`config.mk`:
```
export PLATFORM = asap7
export DESIGN_NAME = bit_serializer
export DESIGN_NICKNAME = d
export VERILOG_FILES = /design/src/rtl/serdes_pkg.sv /design/src/rtl/bit_shift_reg.sv /design/src/rtl/bit_serializer.sv
export SDC_FILE = /design/constraint.sdc
export NUM_CORES = 1
export LEC_CHECK = 0
export ABC_AREA = 1
export BUFFER_PORTS_ARGS = -buffer_cell BUFx4_ASAP7_75t_R
export CAP_MARGIN = 20
export CORE_MARGIN = 0.75
export CORE_UTILIZATION = 55
export CORNER = TC
export CTS_CLUSTER_DIAMETER = 25
export DETAILED_ROUTE_END_ITERATION = 8
export PLACE_DENSITY = 0.78
export SYNTH_ARGS = -nofsm -noshare
export SYNTH_HDL_FRONTEND = slang
export SYNTH_SLANG_ARGS = --single-unit
```
`constraint.sdc`:
```
# times in ps, capacitances in fF
create_clock -name clk -period 600 [get_ports clk]
set_clock_uncertainty 10 [all_clocks]
set_input_delay 120 -clock clk [delete_from_list [all_inputs] [get_ports clk]]
set_output_delay 120 -clock clk [all_outputs]
set_load 2 [all_outputs]
```
`src/rtl/serdes_pkg.sv`:
```
// Shared definitions for the serializer datapath: FSM encoding and default word width.
package serdes_pkg;

    localparam int unsigned SER_WIDTH_DEF = 8;

    typedef enum logic [0:0] {
        StIdle  = 1'b0,
        StShift = 1'b1
    } ser_state_e;

endpackage

```
`src/rtl/bit_shift_reg.sv`:
```
// Loadable shift register with direction select and bit counter; ser is the registered
// serial bit, cnt indexes the bit currently presented on ser.
module bit_shift_reg
    import serdes_pkg::*;
#(
    parameter int unsigned WIDTH     = SER_WIDTH_DEF,
    parameter bit          MSB_FIRST = 1'b1
) (
    input  logic             clk,
    input  logic             rst,
    input  logic             clear,
    input  logic             load,
    input  logic             shift,
    input  logic [WIDTH-1:0] data,
    output logic             ser,
    output logic             last
);

    localparam int unsigned CNT_W = (WIDTH > 1) ? $clog2(WIDTH) : 1;

    logic [WIDTH-1:0] sr_q, sr_d;
    logic             ser_q, ser_d;
    logic [CNT_W-1:0] cnt_q, cnt_d;

    function automatic logic head(input logic [WIDTH-1:0] v);
        return MSB_FIRST ? v[WIDTH-1] : v[0];
    endfunction

    function automatic logic [WIDTH-1:0] advance(input logic [WIDTH-1:0] v);
        return MSB_FIRST ? (v << 1) : (v >> 1);
    endfunction

    // A load presents the first bit immediately, so the stored copy is already advanced once.
    always_comb begin
        sr_d  = sr_q;
        ser_d = ser_q;
        cnt_d = cnt_q;
        if (clear) begin
            sr_d  = '0;
            ser_d = 1'b0;
            cnt_d = '0;
        end else if (load) begin
            sr_d  = advance(data);
            ser_d = head(data);
            cnt_d = '0;
        end else if (shift) begin
            sr_d  = advance(sr_q);
            ser_d = head(sr_q);
            cnt_d = cnt_q + CNT_W'(1);
        end
    end

    always_ff @(posedge clk or negedge rst) begin
        if (!rst) begin
            sr_q  <= '0;
            ser_q <= 1'b0;
            cnt_q <= '0;
        end else begin
            sr_q  <= sr_d;
            ser_q <= ser_d;
            cnt_q <= cnt_d;
        end
    end

    assign ser  = ser_q;
    assign last = (cnt_q == CNT_W'(WIDTH - 1));

endmodule

```
`src/rtl/bit_serializer.sv`:
```
// Parallel-to-serial stage feeding the sequence detector: one holding register in front of a
// shifter, so back-to-back words stream out with no idle bit between them.
module bit_serializer
    import serdes_pkg::*;
#(
    parameter int unsigned WIDTH     = SER_WIDTH_DEF,
    parameter bit          MSB_FIRST = 1'b1
) (
    input  logic             clk,
    input  logic             rst,
    input  logic [WIDTH-1:0] din,
    input  logic             din_valid,
    output logic             din_ready,
    input  logic             abort,
    output logic             x,
    output logic             x_valid,
    output logic             word_done,
    output logic             busy
);

    if (WIDTH < 2 || WIDTH > 32) begin : g_width_check
        $error("bit_serializer: WIDTH must be within 2..32");
    end

    ser_state_e       state_q, state_d;
    logic [WIDTH-1:0] hold_q;
    logic             hold_full_q;
    logic             accept;
    logic             sh_load, sh_shift, sh_clear, sh_last, sh_ser;

    // State register.
    always_ff @(posedge clk or negedge rst) begin
        if (!rst) begin
            state_q <= StIdle;
        end else begin
            state_q <= state_d;
        end
    end

    // Next-state logic.
    always_comb begin
        state_d = state_q;
        unique case (state_q)
            StIdle:  if (hold_full_q) state_d = StShift;
            StShift: if (sh_last && !hold_full_q) state_d = StIdle;
            default: state_d = StIdle;
        endcase
        if (abort) state_d = StIdle;
    end

    // Shifter control; clearing on the way to idle keeps x at 0 whenever x_valid is low.
    always_comb begin
        sh_load  = 1'b0;
        sh_shift = 1'b0;
        sh_clear = 1'b0;
        if (abort) begin
            sh_clear = 1'b1;
        end else begin
            unique case (state_q)
                StIdle: begin
                    if (hold_full_q) sh_load = 1'b1;
                end
                StShift: begin
                    if (!sh_last)        sh_shift = 1'b1;
                    else if (hold_full_q) sh_load = 1'b1;
                    else                 sh_clear = 1'b1;
                end
                default: sh_clear = 1'b1;
            endcase
        end
    end

    // Accept and transfer never coincide: transfer needs hold full, accept needs it empty.
    assign accept = din_valid && !hold_full_q && !abort;

    always_ff @(posedge clk or negedge rst) begin
        if (!rst) begin
            hold_q      <= '0;
            hold_full_q <= 1'b0;
        end else if (abort || sh_load) begin
            hold_full_q <= 1'b0;
        end else if (accept) begin
            hold_q      <= din;
            hold_full_q <= 1'b1;
        end
    end

    bit_shift_reg #(
        .WIDTH     (WIDTH),
        .MSB_FIRST (MSB_FIRST)
    ) u_shift (
        .clk   (clk),
        .rst   (rst),
        .clear (sh_clear),
        .load  (sh_load),
        .shift (sh_shift),
        .data  (hold_q),
        .ser   (sh_ser),
        .last  (sh_last)
    );

    assign din_ready = !hold_full_q;
    assign x         = sh_ser;
    assign x_valid   = (state_q == StShift);
    assign word_done = (state_q == StShift) && sh_last;
    assign busy      = (state_q == StShift) || hold_full_q;

endmodule

```
**Word-level counts from Yosys, hierarchy flattened**

Index checks and enable logic that the tools add are counted.

- $add $sub $neg: 1
- Equality and inequality tests: 1
- Mux-type cells: 25
- Bitwise operators: 2
- Reduce and logical (&&, ||, !) cells: 11

Operators with widths:

| kind | number |
|---|---|
| 8-bit two-way mux | 3 |
| 1-bit two-way mux | 17 |
| 3-bit two-way mux | 3 |
| 1-bit logical AND | 4 |
| 1-bit case mux with 2 select lines | 2 |
| 3-bit by 1-bit adder with 3-bit output, second input constant | 1 |
| 3-bit equality test, second input constant | 1 |
| 3-bit nonzero test | 1 |
| 1-bit logical NOT | 2 |
| 1-bit logical OR | 2 |
| 1-bit inverter | 2 |
| 2-bit AND reduction | 1 |
| 2-bit nonzero test | 1 |

- Register bits: 22
- Input port bits: 12
- Output and inout bits: 5
- Word-level logic and storage cells: 46

**Longest topological paths before layout**

- Depth after elaboration: 7
- Depth in mapped cells: 6

**By module**

A second synthesis with hierarchy kept.

- Cell total of the unflattened synthesis: 139
- Area, all modules: 19.391 um^2

Modules (own cells, without submodules):

| module | instances | cells each | area an instance (um^2) |
|---|---|---|---|
| bit_shift_reg | 1 | 80 | 11.168 |
| bit_serializer | 1 | 59 | 8.223 |

**Worst setup path after synthesis**

OpenSTA, ideal clock, no wires.

- Path kind: input to register
- Start point: input abort
- End point: register u_shift.sr_q[4]
- Library setup time: 26.2 ps
- Data arrival time: 241.5 ps
- Slack: 322.3 ps
- Stages on the path: 5
- Path buffers: 0
- Cell sequence: NOR2x2 -> INVx1 -> NOR2x2 -> NOR2x1 -> OAI21x1

- Word-level cells in the longest chain between the ends: 3
- Elaborated cells on any way between the ends: 6
- Classes of those cells: 5 x mux; 1 x reduce/logical

Ends and longest elaborated chain:

| what | RTL line | source |
|---|---|---|
| start: declaration | bit_serializer.sv:14 | `input logic abort,` |
| 1-bit two-way mux | bit_serializer.sv:56 | `if (abort) begin` |
| 8-bit two-way mux | bit_shift_reg.sv:42 | `end else if (load) begin` |
| 8-bit two-way mux | bit_shift_reg.sv:38 | `if (clear) begin` |
| end signal: assignment | bit_shift_reg.sv:59 | `sr_q <= sr_d;` |
| end: declaration | bit_shift_reg.sv:21 | `logic [WIDTH-1:0] sr_q, sr_d;` |

Parallel ways exist; a longest one is shown, timed or not.
A chain may end at the register's enable or synchronous reset.

**Final worst setup path**

- Start point: register hold_full_q
- End point: output busy

- Word-level cells in the longest chain between the ends: 1

Ends and longest elaborated chain:

| what | RTL line | source |
|---|---|---|
| start: declaration | bit_serializer.sv:27 | `logic hold_full_q;` |
| start signal: assignment | bit_serializer.sv:79 | `hold_full_q <= 1'b0;` |
| start signal: assignment | bit_serializer.sv:81 | `hold_full_q <= 1'b0;` |
| start signal: assignment | bit_serializer.sv:84 | `hold_full_q <= 1'b1;` |
| 1-bit logical OR | bit_serializer.sv:106 | `assign busy = (state_q == StShift) \|\| hold_full_q;` |
| end: declaration | bit_serializer.sv:18 | `output logic busy` |

Every way passes these cells.

==> impl_results.md <==
* Nets at around 160
* Worst skew pair latency at roughly 46 ps
* Pleak at 12.69 nW
* RSZ-0062 raised after global routing: no
* Yosys warning count at 1
* Syn Inst Count at 111
* Crit path to: busy
* CP max-delay cell: DFFASRHQNx1
* Crit path largest cell delay at 89 ps
* Setup TNS at 0 ps
* Final Hold Fails at 0
* Area Overhead vs Synth at 23.06%
* Hold Slack at approximately 56 ps
* Vias in the first global route at approximately 1,000
* Synth Cell Area at 16.18 um^2
* Number of remaining DRC errors at 0
* Largest net degree at the start of global routing at 22
* Placement Setup Slack at 263.4 ps
* Combinational share of power at between 20% and 30%
* Buf/Inv on CP at 1
* Xor/xnor share of the synthesized area at 0.9910%
* PD cells at approximately 4300 nW/um^2
* Worst-margin pin slew at 142.6 ps
* Global route overflow at 0
* Number of synthesized register bits at 21
* Share of layout cells above drive strength 1 at roughly a fifth
* CTS tree: done
* Post-synthesis sequential area ratio at 49.19%
* Largest family of logic cells by synthesized area: simple AND/OR/NAND/NOR gates
* CTS sink cnt at 21
* All-Layer GR Usage at 6.832%
* R2R Path End: u_shift.sr_q[7]$_DFFE_PN0P_
* Post-cts sizing count at 0
* Crit path launch: hold_full_q$_DFFE_PN0P_
* Iter 0 DRT Violations at 17
* Yosys cell types at 20
* Antenna Cells at 0
* Post-DP HPWL at around 180 um
* Count of hold-fix buffers inserted at cts at 0
* Most frequent cells in the layout: 21 x DFFASRHQNx1, 21 x TIEHIx1, 18 x INVx1
* Clock-pin slew on the worst setup and hold paths at about 34 ps
* Synth top area cells: DFFASRHQNx1 49%, NOR2x1 9.2%, OAI21x1 7.2%, AO21x1 4.9%, INVx1 4.9%
* DRT antenna net count at 0
* Cts bufs inserted at 3
* Clock Tree Buf Depth at 2
* Maximum vdd drop at roughly 0.0021 V
* Sw power at between 0.03 and 0.04 mW
* DRT Pass-1 Iters at 2
* Die Ht at 6.924 um
* R2R setup slack at 304 ps
* Via density at ~5.3
* Number of port buffers at 16
* Final Cycle Share at 56.38%
* Stages on the worst setup path at 2
* Maximum clock frequency at 2956 MHz
* Postcts setup bufs at 0
* Top-area cell type share of the netlist area at 49.19%
* Crit path arrival time at 208 ps
* Critical path required time at 470 ps
* # IOs at 17
* H-tree depth at 1
* CTS root buf: BUFx2
* Starting Density at 58.42%
* Final Critical Period at 338.3 ps
* First-pass GRT wire length at 425 um
* Layout Cells excl Fill at roughly 190
* Crit-path leading delay family: flip-flops
* Simple-gate share of the synthesized area at 22.25%
* Post-Layout Inst Area at 19.92 um^2
* R2r worst-path depth at 5
* Flop pwr share at between 40% and 50%
* Clk pwr share at 21.6%
* Die X at approximately 7 um
* Post-DR wirelength/cell at 1.235 um
* Final Wtd Congestion at ~0.5
* Critical path type: register to output port
* Final Setup Violations at 0
* Slew HR at 55.45%
* Compound-Gate Fraction of Synth Area at 20.99%
* Switching Fraction at 37.10%
* Placed cell areas at 19.62 um^2
* CP Max Fanout at 5
* Cells along the critical path: NAND2x1, BUFx4
* DP Cell Count at roughly 180
* Routed wire length at ~230 um
* Post-synthesis adder-cell area fraction at 0%
* Core area at around 28 um^2
* Internal power at 0.05431 mW
* Final WS setup at about 260 ps
* Worst Hold Class: register to register
* Pins Over Slew Limit at 0
* Total power at 0.08636 mW
* Largest area contributor in the netlist: DFFASRHQNx1
* Final core occ at 71.89%
* Full die area at 47.94 um^2
* CP Capture Type: output port
* Max-Cap Viols at 0
* Status: complete, no violations
* Via Count at 990
* Rows at 19
* Synthesized area per cell at ~0.15 um^2
* Setup crit start kind: register
* Critical R2R Launch: u_shift.cnt_q[0]$_DFFE_PN0P_
==> power by group through the flow <==
| stage | registers [mW] | logic, mW | clock network (mW) |
|---|---|---|---|
| detailed placement | 0.0431 | 0.0257 | 0 |
| global route | 0.0425 | 0.0273 | 0.0207 |
| floorplan | 0.0425 | 0.0205 | 0 |
| global placement | 0.0431 | 0.0254 | 0 |
| finish | 0.0420 | 0.0257 | 0.0186 |
| CTS | 0.0420 | 0.0258 | 0.0192 |
==> synthesized netlist by cell type <==
master and number:
NOR3x1 1, NAND2x1 9, AND3x1 2, OR3x1 2, INVx2 1, AO22x2 1, BUFx3 2, TIEHIx1 1
AOI22x1 5, INVx1 18, OA21x2 1, AOI21x1 4, AND2x4 1, DFFASRHQNx1 21, AO21x1 9, OAI21x1 10
NOR2x2 4, NOR2x1 17, AND2x2 1, XOR2x2 1
==> per-layer routing <==
layer	routed length, um	up-vias	global-route usage, %
M6	0	0	0
M2	88	529	15.20
M1	-	406	-
M5	8	0	2.946
M4	18	10	1.900
M3	117	45	13.52
M7	0	-	0
==> cells by family after synthesis <==
kind of cell	count (synthesis)
xor gates and xnor gates	1
AOI/OAI and AO/OA	30
DFF	21
other	1
buffers and inverters	21
and+or+nand+nor	37
==> layout make-up <==
cell class              instances  area, um^2
clock buffers                   4      0.2916
fillers                       167       7.786
inverters                      19      0.8456
multi-input cells              68       7.159
flip-flops and latches         21       7.961
well taps                      38       1.108
tie cells                      21      0.9185
repair buffers                 16       1.633
==> state kept, by name (all words and copies together), names as in the netlist <==
signal,flops
hold_q,8
hold_full_q,1
u_shift.cnt_q,3
u_shift.sr_q,7
u_shift.ser,1
x_valid,1
==> worst min-delay path by stage <==
| stage | to | cells past startpoint | slack [ps] | from |
|---|---|---|---|---|
| 2_1_floorplan | u_shift.cnt_q[2]$_DFFE_PN0P_ | 1 | 53 | u_shift.cnt_q[2]$_DFFE_PN0P_ |
| 3_3_place_gp | u_shift.cnt_q[2]$_DFFE_PN0P_ | 1 | 57 | u_shift.cnt_q[2]$_DFFE_PN0P_ |
| 3_5_place_dp | u_shift.cnt_q[2]$_DFFE_PN0P_ | 1 | 57 | u_shift.cnt_q[2]$_DFFE_PN0P_ |
| 4_1_cts | u_shift.cnt_q[2]$_DFFE_PN0P_ | 1 | 56 | u_shift.cnt_q[2]$_DFFE_PN0P_ |
| 5_1_grt | u_shift.cnt_q[2]$_DFFE_PN0P_ | 1 | 58 | u_shift.cnt_q[2]$_DFFE_PN0P_ |
| 6_report | u_shift.cnt_q[2]$_DFFE_PN0P_ | 1 | 56 | u_shift.cnt_q[2]$_DFFE_PN0P_ |
Power figures use the tool's default switching activity.
